**src/rtl/audio_pkg.sv**
```systemverilog
// ---------------------------------------------------------------------------
// audio_pkg
// Shared definitions for the audio stream reader slice.
//   - state_t      : playback sequencer states
//   - ADDR_W_DEF   : default memory word-address width
//   - DATA_W_DEF   : default sample / memory data width
// ---------------------------------------------------------------------------
package audio_pkg;

    localparam int ADDR_W_DEF = 26;
    localparam int DATA_W_DEF = 16;

    typedef enum logic [2:0] {
        IDLE,
        REQ,
        WAIT,
        PUSH,
        PAUSED,
        DRAIN
    } state_t;

endpackage

```
**src/rtl/audio_stream_reader_if.sv**
```systemverilog
// ---------------------------------------------------------------------------
// audio_stream_reader_if
// Groups the memory read handshake (req/gnt/rvalid) and the sample stream
// (valid/ready) used by the audio stream reader.
//   master : the reader side (drives mem_req/mem_addr, smp_valid/smp_data)
//   slave  : the memory + sink side (drives gnt/rvalid/rdata, smp_ready)
// ---------------------------------------------------------------------------
interface audio_stream_reader_if
    import audio_pkg::*;
#(
    parameter int ADDR_W = ADDR_W_DEF,
    parameter int DATA_W = DATA_W_DEF
);

    logic              mem_req;
    logic [ADDR_W-1:0] mem_addr;
    logic              mem_gnt;
    logic              mem_rvalid;
    logic [DATA_W-1:0] mem_rdata;

    logic              smp_valid;
    logic [DATA_W-1:0] smp_data;
    logic              smp_ready;

    modport master (
        output mem_req,
        output mem_addr,
        input  mem_gnt,
        input  mem_rvalid,
        input  mem_rdata,
        output smp_valid,
        output smp_data,
        input  smp_ready
    );

    modport slave (
        input  mem_req,
        input  mem_addr,
        output mem_gnt,
        output mem_rvalid,
        output mem_rdata,
        input  smp_valid,
        input  smp_data,
        output smp_ready
    );

endinterface

```
**src/rtl/audio_track_table.sv**
```systemverilog
// ---------------------------------------------------------------------------
// audio_track_table
// NUM_TRACKS x {start, end} word-address register file.
//   clk, reset           : clock, synchronous active-high reset (clears all)
//   cfg_we/cfg_track     : write strobe and entry index
//   cfg_start/cfg_end    : values written (start inclusive, end exclusive)
//   rd_track             : combinational read index
//   rd_start/rd_end      : entry contents, or 0/0 for an out-of-range index
// ---------------------------------------------------------------------------
module audio_track_table
    import audio_pkg::*;
#(
    parameter int ADDR_W     = ADDR_W_DEF,
    parameter int NUM_TRACKS = 8,
    parameter int TRACK_W    = 3
) (
    input  logic               clk,
    input  logic               reset,
    input  logic               cfg_we,
    input  logic [TRACK_W-1:0] cfg_track,
    input  logic [ADDR_W-1:0]  cfg_start,
    input  logic [ADDR_W-1:0]  cfg_end,
    input  logic [TRACK_W-1:0] rd_track,
    output logic [ADDR_W-1:0]  rd_start,
    output logic [ADDR_W-1:0]  rd_end
);

    // One extra bit so the bound compare works even when 2^TRACK_W == NUM_TRACKS.
    localparam logic [TRACK_W:0] NUM_TRACKS_EXT = (TRACK_W + 1)'(NUM_TRACKS);

    logic [ADDR_W-1:0] start_mem [NUM_TRACKS];
    logic [ADDR_W-1:0] end_mem   [NUM_TRACKS];

    logic wr_in_range;
    logic rd_in_range;

    assign wr_in_range = ({1'b0, cfg_track} < NUM_TRACKS_EXT);
    assign rd_in_range = ({1'b0, rd_track}  < NUM_TRACKS_EXT);

    // Entry storage: reset leaves every track empty (start = end = 0), so an
    // unconfigured track plays as "done immediately". Writes to indices past
    // the table are dropped rather than aliased onto a real entry.
    always_ff @(posedge clk) begin
        if (reset) begin
            for (int i = 0; i < NUM_TRACKS; i++) begin
                start_mem[i] <= '0;
                end_mem[i]   <= '0;
            end
        end else if (cfg_we && wr_in_range) begin
            start_mem[cfg_track] <= cfg_start;
            end_mem[cfg_track]   <= cfg_end;
        end
    end

    // Read port: an out-of-range track looks like an empty entry.
    always_comb begin
        rd_start = '0;
        rd_end   = '0;
        if (rd_in_range) begin
            rd_start = start_mem[rd_track];
            rd_end   = end_mem[rd_track];
        end
    end

endmodule

```
**src/rtl/audio_stream_reader.sv**
```systemverilog
// ---------------------------------------------------------------------------
// audio_stream_reader
// Plays tracks out of word-addressed memory: one read at a time through a
// req/gnt/rvalid handshake, each word forwarded to a valid/ready sample sink.
// Supports pause/resume, stop (draining any read in flight), loop mode and a
// one-cycle end-of-track pulse.
//   clk, reset             : clock, synchronous active-high reset
//   cfg_we/cfg_track/
//   cfg_start/cfg_end      : track table write port
//   cmd_play/pause/stop    : commands (stop > pause > play)
//   sel_track              : track picked by cmd_play from IDLE
//   loop_en                : sampled at end of track, 1 restarts the track
//   bus (master)           : mem_req/mem_addr/mem_gnt/mem_rvalid/mem_rdata,
//                            smp_valid/smp_data/smp_ready
//   busy/paused            : state != IDLE / state == PAUSED
//   track_done             : one-cycle end-of-track pulse
//   cur_track              : track latched by the last play from IDLE
// ---------------------------------------------------------------------------
module audio_stream_reader
    import audio_pkg::*;
#(
    parameter int ADDR_W     = ADDR_W_DEF,
    parameter int DATA_W     = DATA_W_DEF,
    parameter int NUM_TRACKS = 8,
    parameter int TRACK_W    = 3
) (
    input  logic                  clk,
    input  logic                  reset,
    input  logic                  cfg_we,
    input  logic [TRACK_W-1:0]    cfg_track,
    input  logic [ADDR_W-1:0]     cfg_start,
    input  logic [ADDR_W-1:0]     cfg_end,
    input  logic                  cmd_play,
    input  logic                  cmd_pause,
    input  logic                  cmd_stop,
    input  logic [TRACK_W-1:0]    sel_track,
    input  logic                  loop_en,
    audio_stream_reader_if.master bus,
    output logic                  busy,
    output logic                  paused,
    output logic                  track_done,
    output logic [TRACK_W-1:0]    cur_track
);

    state_t             state, state_n;
    logic [ADDR_W-1:0]  addr, addr_n;
    logic [ADDR_W-1:0]  start_r, start_n;
    logic [ADDR_W-1:0]  end_r, end_n;
    logic [TRACK_W-1:0] track_r, track_n;
    logic [DATA_W-1:0]  smp_r, smp_n;
    logic               pause_pending, pause_pending_n;
    logic               done_r, done_n;

    logic [ADDR_W-1:0]  tbl_start;
    logic [ADDR_W-1:0]  tbl_end;
    logic [ADDR_W-1:0]  addr_inc;
    logic               at_end;

    audio_track_table #(
        .ADDR_W     (ADDR_W),
        .NUM_TRACKS (NUM_TRACKS),
        .TRACK_W    (TRACK_W)
    ) u_table (
        .clk       (clk),
        .reset     (reset),
        .cfg_we    (cfg_we),
        .cfg_track (cfg_track),
        .cfg_start (cfg_start),
        .cfg_end   (cfg_end),
        .rd_track  (sel_track),
        .rd_start  (tbl_start),
        .rd_end    (tbl_end)
    );

    assign addr_inc = addr + ADDR_W'(1);
    assign at_end   = (addr_inc == end_r);

    // State and working registers. start/end are private copies taken at
    // play time, so table rewrites never disturb a track already playing.
    always_ff @(posedge clk) begin
        if (reset) begin
            state         <= IDLE;
            addr          <= '0;
            start_r       <= '0;
            end_r         <= '0;
            track_r       <= '0;
            smp_r         <= '0;
            pause_pending <= 1'b0;
            done_r        <= 1'b0;
        end else begin
            state         <= state_n;
            addr          <= addr_n;
            start_r       <= start_n;
            end_r         <= end_n;
            track_r       <= track_n;
            smp_r         <= smp_n;
            pause_pending <= pause_pending_n;
            done_r        <= done_n;
        end
    end

    // Next-state logic. A read that has been granted is always seen through
    // to its rvalid (WAIT or DRAIN), so pause/stop arriving together with gnt
    // are folded into the post-grant handling instead of abandoning the read.
    always_comb begin
        state_n         = state;
        addr_n          = addr;
        start_n         = start_r;
        end_n           = end_r;
        track_n         = track_r;
        smp_n           = smp_r;
        pause_pending_n = pause_pending;
        done_n          = 1'b0;

        case (state)
            IDLE: begin
                if (cmd_play && !cmd_stop && !cmd_pause) begin
                    track_n = sel_track;
                    start_n = tbl_start;
                    end_n   = tbl_end;
                    addr_n  = tbl_start;
                    if (tbl_start >= tbl_end) begin
                        done_n = 1'b1;
                    end else begin
                        state_n = REQ;
                    end
                end
            end

            REQ: begin
                if (bus.mem_gnt) begin
                    if (cmd_stop) begin
                        state_n = DRAIN;
                    end else begin
                        state_n = WAIT;
                        if (cmd_pause) begin
                            pause_pending_n = 1'b1;
                        end
                    end
                end else if (cmd_stop) begin
                    state_n = IDLE;
                end else if (cmd_pause) begin
                    state_n = PAUSED;
                end
            end

            WAIT: begin
                if (cmd_stop) begin
                    pause_pending_n = 1'b0;
                    state_n         = bus.mem_rvalid ? IDLE : DRAIN;
                end else begin
                    if (cmd_pause) begin
                        pause_pending_n = 1'b1;
                    end
                    if (bus.mem_rvalid) begin
                        smp_n   = bus.mem_rdata;
                        state_n = PUSH;
                    end
                end
            end

            DRAIN: begin
                if (bus.mem_rvalid) begin
                    state_n = IDLE;
                end
            end

            // End of track wins over a pending pause; the pending flag is
            // dropped either way once the sample leaves.
            PUSH: begin
                if (cmd_stop) begin
                    pause_pending_n = 1'b0;
                    state_n         = IDLE;
                end else if (bus.smp_ready) begin
                    addr_n          = addr_inc;
                    pause_pending_n = 1'b0;
                    if (at_end) begin
                        if (loop_en) begin
                            addr_n  = start_r;
                            state_n = REQ;
                        end else begin
                            done_n  = 1'b1;
                            state_n = IDLE;
                        end
                    end else if (pause_pending || cmd_pause) begin
                        state_n = PAUSED;
                    end else begin
                        state_n = REQ;
                    end
                end else if (cmd_pause) begin
                    pause_pending_n = 1'b1;
                end
            end

            PAUSED: begin
                if (cmd_stop) begin
                    state_n = IDLE;
                end else if (cmd_play && !cmd_pause) begin
                    state_n = REQ;
                end
            end

            default: begin
                state_n         = IDLE;
                pause_pending_n = 1'b0;
            end
        endcase
    end

    assign bus.mem_req   = (state == REQ);
    assign bus.mem_addr  = addr;
    assign bus.smp_valid = (state == PUSH);
    assign bus.smp_data  = smp_r;

    assign busy       = (state != IDLE);
    assign paused     = (state == PAUSED);
    assign track_done = done_r;
    assign cur_track  = track_r;

endmodule
```
**src/flat_wrapper.sv**
```systemverilog
// flat-port wrapper written by rule: the top's interface ports become plain ports
module audio_stream_reader_flat import audio_pkg::*;
#(
    parameter int ADDR_W     = ADDR_W_DEF,
    parameter int DATA_W     = DATA_W_DEF,
    parameter int NUM_TRACKS = 8,
    parameter int TRACK_W    = 3
)
  (clk, reset, cfg_we, cfg_track, cfg_start, cfg_end, cmd_play, cmd_pause, cmd_stop, sel_track, loop_en, busy, paused, track_done, cur_track, bus_mem_req, bus_mem_addr, bus_mem_gnt, bus_mem_rvalid, bus_mem_rdata, bus_smp_valid, bus_smp_data, bus_smp_ready);
  audio_stream_reader_if #(.ADDR_W(ADDR_W), .DATA_W(DATA_W)) bus_i ();
  input  logic clk;
  input  logic reset;
  input  logic cfg_we;
  input  logic [TRACK_W-1:0] cfg_track;
  input  logic [ADDR_W-1:0] cfg_start;
  input  logic [ADDR_W-1:0] cfg_end;
  input  logic cmd_play;
  input  logic cmd_pause;
  input  logic cmd_stop;
  input  logic [TRACK_W-1:0] sel_track;
  input  logic loop_en;
  output logic busy;
  output logic paused;
  output logic track_done;
  output logic [TRACK_W-1:0] cur_track;
  output wire logic [$bits(bus_i.mem_req)-1:0] bus_mem_req;
  output wire logic [$bits(bus_i.mem_addr)-1:0] bus_mem_addr;
  input wire logic [$bits(bus_i.mem_gnt)-1:0] bus_mem_gnt;
  input wire logic [$bits(bus_i.mem_rvalid)-1:0] bus_mem_rvalid;
  input wire logic [$bits(bus_i.mem_rdata)-1:0] bus_mem_rdata;
  output wire logic [$bits(bus_i.smp_valid)-1:0] bus_smp_valid;
  output wire logic [$bits(bus_i.smp_data)-1:0] bus_smp_data;
  input wire logic [$bits(bus_i.smp_ready)-1:0] bus_smp_ready;
  assign bus_mem_req = bus_i.mem_req;
  assign bus_mem_addr = bus_i.mem_addr;
  assign bus_i.mem_gnt = bus_mem_gnt;
  assign bus_i.mem_rvalid = bus_mem_rvalid;
  assign bus_i.mem_rdata = bus_mem_rdata;
  assign bus_smp_valid = bus_i.smp_valid;
  assign bus_smp_data = bus_i.smp_data;
  assign bus_i.smp_ready = bus_smp_ready;
  audio_stream_reader #(.ADDR_W(ADDR_W), .DATA_W(DATA_W), .NUM_TRACKS(NUM_TRACKS), .TRACK_W(TRACK_W)) u_core (.clk(clk), .reset(reset), .cfg_we(cfg_we), .cfg_track(cfg_track), .cfg_start(cfg_start), .cfg_end(cfg_end), .cmd_play(cmd_play), .cmd_pause(cmd_pause), .cmd_stop(cmd_stop), .sel_track(sel_track), .loop_en(loop_en), .bus(bus_i), .busy(busy), .paused(paused), .track_done(track_done), .cur_track(cur_track));
endmodule
```
**config.mk**
```make
export PLATFORM = asap7
export DESIGN_NAME = audio_stream_reader_flat
export DESIGN_NICKNAME = d
export VERILOG_FILES = /design/src/rtl/audio_pkg.sv /design/src/rtl/audio_stream_reader_if.sv /design/src/rtl/audio_track_table.sv /design/src/rtl/audio_stream_reader.sv /design/src/flat_wrapper.sv
export SDC_FILE = /design/constraint.sdc
export NUM_CORES = 1
export LEC_CHECK = 0
export BUFFER_PORTS_ARGS = -buffer_cell BUFx2_ASAP7_75t_R
export CAP_MARGIN = 20
export CORE_AREA = 1 1 37.6 37.8
export CORNER = WC
export CTS_CLUSTER_DIAMETER = 40
export DETAILED_ROUTE_END_ITERATION = 16
export DIE_AREA = 0 0 38.6 38.8
export PLACE_DENSITY = 0.53
export SLEW_MARGIN = 10
export SYNTH_ARGS = -nofsm -noshare
export SYNTH_HDL_FRONTEND = slang
export SYNTH_HIERARCHICAL = 1
export SYNTH_MINIMUM_KEEP_SIZE = 0
export SYNTH_SLANG_ARGS = --single-unit
```
**constraint.sdc**
```tcl
# times in ps, capacitances in fF
create_clock -name clk -period 720 [get_ports clk]
set_clock_uncertainty 20 [all_clocks]
set_input_delay 0 -clock clk [delete_from_list [all_inputs] [get_ports clk]]
set_output_delay 0 -clock clk [all_outputs]
set_load 2 [all_outputs]
```
==> run summary, run 1 <==
• **per-cell via count in the routed design** 7.44
• **register area share after synthesis** 37.9%
• **static leakage power** 6710 nW
• **required time reported for the critical path endpoint** 824 ps
• **CP endpoint kind** flop
• **total of warnings raised by yosys** 34
• **Clk pin slew, worst setup/hold paths** 24 ps
• **Root Buffer** BUFx8
• **Synth area leader** DFFHQNx1
• **DRT Pass-1 Iters** 6
• **Detail Route M4 WL** 584 um
• **count of unresolved DRC violations after routing** 0
• **maximum number of pins on one net before global-route repair** 71
• **type of the tightest min-delay check** in2reg
• **Chip Width** 38.6 um
• **Worst Tran Pin Value** 267 ps
• **overall routing resource usage** 7.91%
• **dominant synthesized flop cell** DFFHQNx1
• **mean post-synth cell area** 0.131 um^2
• **number of placement rows** 136
• **commonest cells after routing, fill and taps aside** 781 x BUFx2, 518 x DFFHQNx1, 426 x OA21x2
• **DP Wirelength** 7080 um
• **Max transition margin** 16.6%
• **first-pass GRT wire length** 15,000 um
• **number of diodes** 0
• **final design instance area without fill** 464 um^2
• **Inserted Clock Buffers** 34
• **TritonCTS clock tree** built
• **routed len/inst** 2.56 um
• **count of final max-slew check failures** 0
• **Post-DRT Antenna Nets** 0
• **total of buffers placed on input and output ports** 133
• **clock insertion delay at the later pin of the skew report** 139 ps
• **crit path DAT** 886 ps
• **I/O pin count** 134
• **layout overhead on the synthesized area** 16.4%
• **post-route fraction of the period consumed by the critical path** 109%
• **fraction of layout cells with a size suffix above 1** 48.1%
• **y dimension of the die** 38.8 um
• **Synth area leaders** DFFHQNx1 38%, OAI21x1 12%, OA21x2 11%
• **Core Region** 1340 um^2
• **Highest Signal Layer** M5
• **worst setup margin** -61.7 ps
• **Final Routed Wirelength** 10,200 um
• **DP Area** 415 um^2
• **M2 wire length** 4530 um
• **grt total ovfl** 0
• **cell area power density** 3630 nW/um^2
• **crit start category** flop
• **MaxCap Viol Count** 0
• **register-to-register setup slack** -62 ps
• **via count** 29,500
• **violations in the final reports** setup timing
• **Peak Freq** 1.28 GHz
• **fraction of the core area covered by cells at the end of the flow** 34.5%
• **result of the run** complete, but fails checks
• **effective utilization at floorplan** 29.7%
• **number of global-route vias before repair** 25,900
• **unrepaired setup endpoints after global routing** true
• **number of nets in the final layout** 3,687
• **total length of routed M3 wires** 4820 um
• **level count of the clock H-tree** 2
• **number of distinct library cell variants in the gate-level netlist after synthesis** 39
• **area share of the largest cell type after synthesis** 37.9%
• **critical path fanouts, max** 27
• **number of nets in the synthesized netlist** 3,133
• **Iteration-0 DRC Markers** 475
• **post-synthesis cell area** 398 um^2
• **Final setup violation count** 28
• **clk sinks** 518
• **post-synthesis sequential element count** 518
• **placer's final routability congestion estimate** 0.586
• **area of the die** 1500 um^2
• **commonest non-fill, non-tap cell in the layout** BUFx2
• **maximum number of buffers from clock root to sink** 3
• **post-synthesis instance total** 3,049
• **Critical Setup Path Class** reg2reg
• **Worst IR Drop VDD** 1540 uV
• **final hold viol count** 0
• **share of synthesized flip-flops with an asynchronous set or reset** 0%
• **Period minus WS final** 782 ps
• **Fillers** 6,444
## through the flow
stage               setup TNS (ps)  total power, mW  std cells  hold slack (ps)  worst slack [ps]
global placement             -1226             1.12       3455             35.9             -56.3
finish                       -1184             1.68       3967             7.63             -61.7
global route                 -1386             1.73       3967            0.991             -64.6
CTS                           -820             1.69       3961           0.0826             -40.2
floorplan                    -1447             1.04       3049            -2.86             -67.2
detailed placement           -1301             1.12       3455             36.1             -59.4
## kinds of logic (layout without fill, tap and decap cells)
logic type                 after synthesis  in the layout  share of synthesized area [%]
DFF                                    518            518                           37.9
AOI/OAI and AO/OA                     1264           1264                           36.8
buffers and inverters                  648           1225                           9.95
adders and majority gates                5              5                          0.165
xor gates and xnor gates                53             53                           2.14
and+or+nand+nor                        561            561                           13.0
## cells in the mapped netlist (5+ instances only)
cell type	n
AOI221x1	5
OR2x2	15
MAJx2	5
INVx1	322
BUFx4f	6
XOR2x2	9
AO221x1	10
AO32x1	7
OA211x2	282
DFFHQNx1	518
AOI21x1	9
NOR2x1	48
AND4x1	7
AO22x1	8
AND5x1	9
XNOR2x2	41
OR3x1	46
OR4x1	79
OA21x2	426
AND2x2	27
NOR3x1	7
BUFx3	59
OA31x2	18
OR5x1	22
NAND2x1	270
BUFx6f	9
AOI22x1	9
AO21x1	18
AND3x1	28
BUFx2	252
AOI211x1	39
OAI21x1	424
## worst max-delay path: stages (launching register included)
cell      delay (ps)
DFFHQNx1          81
OR5x1             81
BUFx6f            36
OR4x1             64
OA211x2           51
AO221x1           48
OR5x1             72
OR5x1             77
OR5x1             78
BUFx6f            48
AO211x2           46
AO32x1            44
## layout make-up
cell class	count	area, um^2	share of cell area (%)
well taps	341	9.94	2.14
repair buffers	844	65.5	14.1
multi-input cells	1883	208	44.9
clock buffers	50	12.7	2.75
flip-flops and latches	518	151	32.6
clock inverters	9	1.91	0.412
inverters	322	14.1	3.04
## repair_timing
action | in CTS | in global routing
endpoints found under the hold margin | 476 | 4
setup buffers | 4 | 4
setup endpoints to repair | 29 | 30
gates resized for setup | 7 | 9
pin swaps | 2 | 1
hold buffers | 443 | 2
## report_power, final
part | switching, mW | internal [mW]
sequential | 0.0296 | 0.727
combinational | 0.186 | 0.180
clock | 0.256 | 0.296
## metal layers
layer / GRT usage, % / vias to the layer above
M6: 0 / 0
M2: 20.1 / 16600
M1: - / 11700
M4: 1.39 / 151
M7: 0 / -
M3: 15.6 / 1089
M5: 1.41 / 0
## sequential cells by signal, indices dropped and copies added (netlist names), 3 cells and up
| signal | count |
|---|---|
| u_core/bus.mem_addr | 26 |
| u_core/bus.smp_data | 16 |
| u_core/cur_track | 3 |
| u_core/end_r | 26 |
| u_core/start_r | 26 |
| u_core/state | 3 |
| u_core/u_table/end_mem | 208 |
| u_core/u_table/start_mem | 208 |
## worst paths after layout
check	from	to	cells past startpoint
setup / recovery	u_core/bus.mem_addr[4]	u_core/bus.mem_addr[25]	11
hold / removal	cfg_track[0]	u_core/u_table/start_mem[6][11]	6
setup reg to reg	u_core/bus.mem_addr[4]	u_core/bus.mem_addr[25]	11
hold reg to reg	u_core/start_r[0]	u_core/start_r[0]	1
No activity file was read; power rests on OpenSTA's default activity.
==> run 2, diff against run 1 <==
--- a/config.mk
+++ b/config.mk
@@ -13,6 +13,7 @@
 export DETAILED_ROUTE_END_ITERATION = 16
 export DIE_AREA = 0 0 38.6 38.8
 export PLACE_DENSITY = 0.53
+export SETUP_SLACK_MARGIN = 40.0
 export SLEW_MARGIN = 10
 export SYNTH_ARGS = -nofsm -noshare
 export SYNTH_HDL_FRONTEND = slang
==> run 2 against run 1 <==
  * The flow still finishes with violations (setup timing)
  * Maximum frequency fell by 0.63%
  * Global-route usage barely moved
  * Routed wire length rose by 0.69%
  * Hold slack improved by 3.5 ps
  * Sequential share of layout area fell by 0.076 points
  * Sequential power barely moved
  * Worst setup slack got worse by 5.0 ps
  * Final area rose by 0.23%
  * Combinational power rose by 1%
  * Clock power fell by 6.3%
  * Die area did not move
  * Largest cell class unchanged
  * Highest routed layer unchanged
==> run summary, run 2 (synthesis gave the netlist of run 1 again) <==
• **critical path cell sequence** OR5x2 > OR4x1 > OA211x2 > AO221x1 > OR5x1 > OR5x1 > OR5x1 > BUFx6f > OA211x2 > OA31x2
• **crit path DAT** 900 ps
• **Final setup violation count** 29
• **required time reported for the critical path endpoint** 834 ps
• **fraction of the core area covered by cells at the end of the flow** 34.6%
• **Root Buffer** BUFx8
• **Iteration-0 DRC Markers** 614
• **Fillers** 6,537
• **overall power after layout** 1.65 mW
• **layout overhead on the synthesized area** 16.6%
• **total of buffers placed on input and output ports** 133
• **result of the run** complete, but fails checks
• **Final Routed Wirelength** 10,200 um
• **unrepaired setup endpoints after global routing** true
• **per-cell via count in the routed design** 7.42
• **Buf+Inv Stages, Crit Path** 1
• **largest registers** u_core/u_table/end_mem x208, u_core/u_table/start_mem x208
• **worst setup margin** -66.7 ps
• **area of the die** 1500 um^2
• **grt total ovfl** 0
• **via count** 29,700
• **Inserted Clock Buffers** 30
• **number of nets in the final layout** 3,730
• **crit start category** flop
• **final design instance area without fill** 465 um^2
• **Worst IR Drop VDD** 1930 uV
• **violations in the final reports** setup timing
• **Critical Setup Path Class** reg2reg
• **DP Area** 415 um^2
• **commonest non-fill, non-tap cell in the layout** BUFx2
• **cell family contributing the most delay on the critical path** simple AND/OR/NAND/NOR gates
• **level count of the clock H-tree** 1
• **Critical Path Most Common Cell** OR5x1
• **MaxCap Viol Count** 0
• **count of final max-slew check failures** 0
• **number of cells after detailed placement** 3,457
• **storage element area** 151 um^2
• **Core Region** 1340 um^2
• **commonest cells after routing, fill and taps aside** 808 x BUFx2, 518 x DFFHQNx1, 426 x OA21x2
• **minimum hold slack** 11.2 ps
• **clock insertion delay at the later pin of the skew report** 153 ps
• **y dimension of the die** 38.8 um
• **Non-Filler Instances** 4,007
• **I/O pin count** 134
• **TritonCTS clock tree** built
• **first-pass GRT wire length** 15,300 um
• **type of the tightest min-delay check** in2reg
• **effective utilization at floorplan** 29.7%
• **Worst Tran Pin Value** 258 ps
• **delay of the slowest cell on the worst path** 113 ps
• **cell area power density** 3550 nW/um^2
• **placer's final routability congestion estimate** 0.579
• **CP endpoint kind** flop
• **count of unresolved DRC violations after routing** 0
• **Post-DRT Antenna Nets** 0
• **Chip Width** 38.6 um
• **final hold viol count** 0
• **fraction of layout cells with a size suffix above 1** 48.5%
• **number of placement rows** 136
• **maximum number of buffers from clock root to sink** 3
• **Period minus WS final** 787 ps
• **number of diodes** 0
• **Peak Freq** 1.27 GHz
• **number of global-route vias before repair** 26,500
• **DRT Pass-1 Iters** 4
• **overall routing resource usage** 7.95%
• **routed len/inst** 2.55 um
• **area of the multi-input gates** 208 um^2
• **cell type of the slowest stage on the worst timing path** OR5x2
• **register-to-register setup slack** -67 ps
• **critical path fanouts, max** 15
• **maximum number of pins on one net before global-route repair** 78
• **post-route fraction of the period consumed by the critical path** 109%
• **Max transition margin** 19.2%
• **clk sinks** 518
• **DP Wirelength** 7040 um
• **static leakage power** 6730 nW
• **Clk pin slew, worst setup/hold paths** 26 ps
## run 2: cell count changes in the layout (fill, tap and decap cells not counted), moves of 2 or more
cell,delta
BUFx8,-2
BUFx10,+2
BUFx6f,-2
BUFx3,+20
BUFx2,+27
INVx8,-2
BUFx4f,+3
NOR2x2,-4
NOR2x1,+4
## run 2: power breakdown
group | total (mW) | switching [mW] | internal, mW
sequential | 0.757 | 0.0295 | 0.726
combinational | 0.375 | 0.186 | 0.184
clock | 0.517 | 0.240 | 0.277
total | 1.65 | 0.455 | 1.19
## run 2: repair_timing
action / 4_1_cts / 5_1_grt
pin swaps: 12 / 8
endpoints found under the hold margin: 474 / 0
hold buffers: 480 / 0
setup endpoints to repair: 30 / 30
setup buffers: 15 / 3
## run 2: per-stage QoR
step	worst slack [ps]	TNS, ps
2_1_floorplan	-66.7	-1436
3_3_place_gp	-44.3	-906
3_5_place_dp	-44.2	-915
4_1_cts	-57.3	-875
5_1_grt	-72.2	-1368
6_report	-66.7	-1146
## run 2: final cells by class
cell class,instances,area share [%]
multi-input combinational,1883,44.7
sequential,518,32.5
timing repair buffer,891,14.8
inverter,322,3.03
clock buffer,48,2.61
tap,341,2.14
clock inverter,4,0.129
## run 2: metal layers
metal	routed length [um]	track usage (%)	share of wire (%)
M2	4610	20.6	45
M3	4840	15.8	47
M4	594	1.13	5.8
M5	178	1.12	1.7
M6	0	0	0
M7	0	0	0
## run 2: worst paths after layout
path,to,start,cells past startpoint
max reg2reg,u_core/bus.mem_addr[20],u_core/bus.mem_addr[2],10
min reg2reg,u_core/start_r[18],u_core/start_r[18],1
max,u_core/bus.mem_addr[20],u_core/bus.mem_addr[2],10
min,u_core/u_table/start_mem[5][10],cfg_start[10],7
## run 2: worst min-delay path, delay by kind of cell
kind | cells | cell delay (ps)
AO/OA/AOI/OAI | 1 | 39
buffers and inverters | 6 | 165
==> run 3, diff against run 2 <==
--- a/config.mk
+++ b/config.mk
@@ -7,12 +7,14 @@
 export LEC_CHECK = 0
 export BUFFER_PORTS_ARGS = -buffer_cell BUFx2_ASAP7_75t_R
 export CAP_MARGIN = 20
-export CORE_AREA = 1 1 37.6 37.8
+export CELL_PAD_IN_SITES_DETAIL_PLACEMENT = 1
+export CELL_PAD_IN_SITES_GLOBAL_PLACEMENT = 1
+export CORE_AREA = 0.8 0.8 31 31.2
 export CORNER = WC
 export CTS_CLUSTER_DIAMETER = 40
 export DETAILED_ROUTE_END_ITERATION = 16
-export DIE_AREA = 0 0 38.6 38.8
-export PLACE_DENSITY = 0.53
+export DIE_AREA = 0 0 31.8 32
+export PLACE_DENSITY = 0.82
 export SETUP_SLACK_MARGIN = 40.0
 export SLEW_MARGIN = 10
 export SYNTH_ARGS = -nofsm -noshare
==> run 3 against run 2 <==
  * The run still ends with setup timing unresolved
  * Largest power group unchanged
  * Final area up 0.51%
  * Register-to-register slack got worse by 24 ps
  * Count of clock-buffer cells in the layout stayed put
  * Worst setup slack got worse by 24 ps
  * Power rose by 4.2%
  * Critical endpoint is now u_core/bus.mem_addr[5]
  * First-iteration DRC count up 16%
  * Largest cell class unchanged
  * Via count increased by 4.5%
==> run summary, run 3 (synthesis gave the netlist of run 1 again) <==
• **required time reported for the critical path endpoint** 826 ps
• **y dimension of the die** 32 um
• **largest registers** u_core/u_table/end_mem x208, u_core/u_table/start_mem x208
• **number of diodes** 0
• **Fillers** 6,039
• **count of final max-slew check failures** 0
• **number of nets in the final layout** 3,734
• **number of placement rows** 112
• **Period minus WS final** 811 ps
• **Worst IR Drop VDD** 2430 uV
• **overall power after layout** 1.72 mW
• **minimum hold slack** 7.35 ps
• **storage element area** 151 um^2
• **Worst Tran Pin Value** 282 ps
• **Inserted Clock Buffers** 30
• **post-route fraction of the period consumed by the critical path** 113%
• **unrepaired setup endpoints after global routing** true
• **critical path endpoint** u_core/bus.mem_addr[5]
• **overall routing resource usage** 12.2%
• **via count** 31,000
• **Critical Setup Path Class** reg2reg
• **crit start category** flop
• **count of unresolved DRC violations after routing** 0
• **routed len/inst** 2.68 um
• **area of the multi-input gates** 209 um^2
• **register-to-register setup slack** -91 ps
• **number of cells after detailed placement** 3,403
• **type of the tightest min-delay check** in2reg
• **layout overhead on the synthesized area** 17.2%
• **fraction of the core area covered by cells at the end of the flow** 51.2%
• **Root Buffer** BUFx8
• **Detail Route M4 WL** 964 um
• **M2 wire length** 3890 um
• **final hold viol count** 0
• **Chip Width** 31.8 um
• **first-pass GRT wire length** 16,100 um
• **I/O pin count** 134
• **total length of routed M3 wires** 5490 um
• **clk sinks** 518
• **effective utilization at floorplan** 43.6%
• **grt total ovfl** 0
• **MaxCap Viol Count** 0
• **Critical path origin** u_core/bus.mem_addr[3]
• **crit path DAT** 917 ps
• **Iteration-0 DRC Markers** 712
• **Non-Filler Instances** 3,954
• **Max transition margin** 11.8%
• **result of the run** complete, but fails checks
• **cell area power density** 3680 nW/um^2
• **Critical R2R Capture** u_core/bus.mem_addr[5]
• **CP endpoint kind** flop
• **maximum number of buffers from clock root to sink** 3
• **per-cell via count in the routed design** 7.85
• **number of global-route vias before repair** 29,900
• **Core Region** 913 um^2
• **placer's final routability congestion estimate** 0.614
• **Clk pin slew, worst setup/hold paths** 26 ps
• **Peak Freq** 1.23 GHz
• **commonest cells after routing, fill and taps aside** 805 x BUFx2, 518 x DFFHQNx1, 426 x OA21x2
• **Final Routed Wirelength** 10,600 um
• **DRT Pass-1 Iters** 6
• **worst reg2reg path startpoint** u_core/bus.mem_addr[3]
• **violations in the final reports** setup timing
• **maximum number of pins on one net before global-route repair** 69
• **worst setup margin** -90.6 ps
• **Post-DRT Antenna Nets** 0
• **number of cells on the worst reg-to-reg path** 12
• **critical path fanouts, max** 8
• **TritonCTS clock tree** built
• **total of buffers placed on input and output ports** 133
• **level count of the clock H-tree** 1
• **area of the die** 1020 um^2
• **fraction of layout cells with a size suffix above 1** 49.0%
• **static leakage power** 6820 nW
• **commonest non-fill, non-tap cell in the layout** BUFx2
• **clock insertion delay at the later pin of the skew report** 153 ps
• **Final setup violation count** 29
• **DP Wirelength** 6980 um
run 3: cell types whose count changed in the layout (fill, tap and decap cells not counted), sizes merged:
cell	change
BUF	+4
INV	+2
CKINVDC	+1
run 3: critical path, cell delays in order, from the launching register on:
cell and delay (ps):
DFFHQNx1 82, OR5x2 115, BUFx3 44, OR2x2 38, XNOR2x2 48, XNOR2x2 58, OR5x1 65, OR5x1 67
OR5x1 95, BUFx3 48, BUFx12f 33, NOR2x2 21, OA31x2 42
run 3: stage by stage:
stage / instance area, um^2 / TNS [ps] / setup WS [ps]
finish: 467 / -2115 / -90.6
global route: 467 / -2275 / -95.7
CTS: 466 / -1662 / -74.9
detailed placement: 414 / -1705 / -85.9
global placement: 414 / -1522 / -77.8
floorplan: 399 / -1436 / -66.7
run 3: worst min path at each step:
stage                      startpoint                               to  slack [ps]  depth (start not counted)
floorplan                  cfg_end[0]     u_core/u_table/end_mem[1][0]          -3                          1
global placement     bus_mem_rdata[8]           u_core/bus.smp_data[8]          36                          2
detailed placement  bus_mem_rdata[12]          u_core/bus.smp_data[12]          36                          2
CTS                    bus_mem_rvalid                  u_core/state[2]         0.3                          8
global route              cfg_end[23]    u_core/u_table/end_mem[0][23]           5                          7
finish                   cfg_track[2]  u_core/u_table/start_mem[3][17]           7                          6
run 3: what timing repair did:
item | CTS | global route
setup buffers | 11 | 9
hold endpoints to repair | 470 | 0
endpoints found under the setup margin | 30 | 30
pin swaps | 9 | 22
hold buffers | 472 | 0
gates cloned | 3 | 1
run 3: layer usage:
layer	GRT usage [%]	share of wire, %
M2	27.8	37
M3	26.8	52
M4	2.15	9.1
M5	1.99	2.3
M6	0	0
M7	0	0
run 3: layout make-up:
cell class	count	share of cell area (%)
clock buffers	48	3.01
clock inverters	7	0.244
inverters	322	3.02
multi-input cells	1883	44.7
flip-flops and latches	518	32.3
well taps	281	1.75
repair buffers	895	15.0
run 3: power breakdown:
part / switching (mW) / total [mW] / internal, mW
sequential: 0.0305 / 0.758 / 0.726
clock: 0.247 / 0.581 / 0.333
combinational: 0.190 / 0.380 / 0.184
total: 0.468 / 1.72 / 1.24
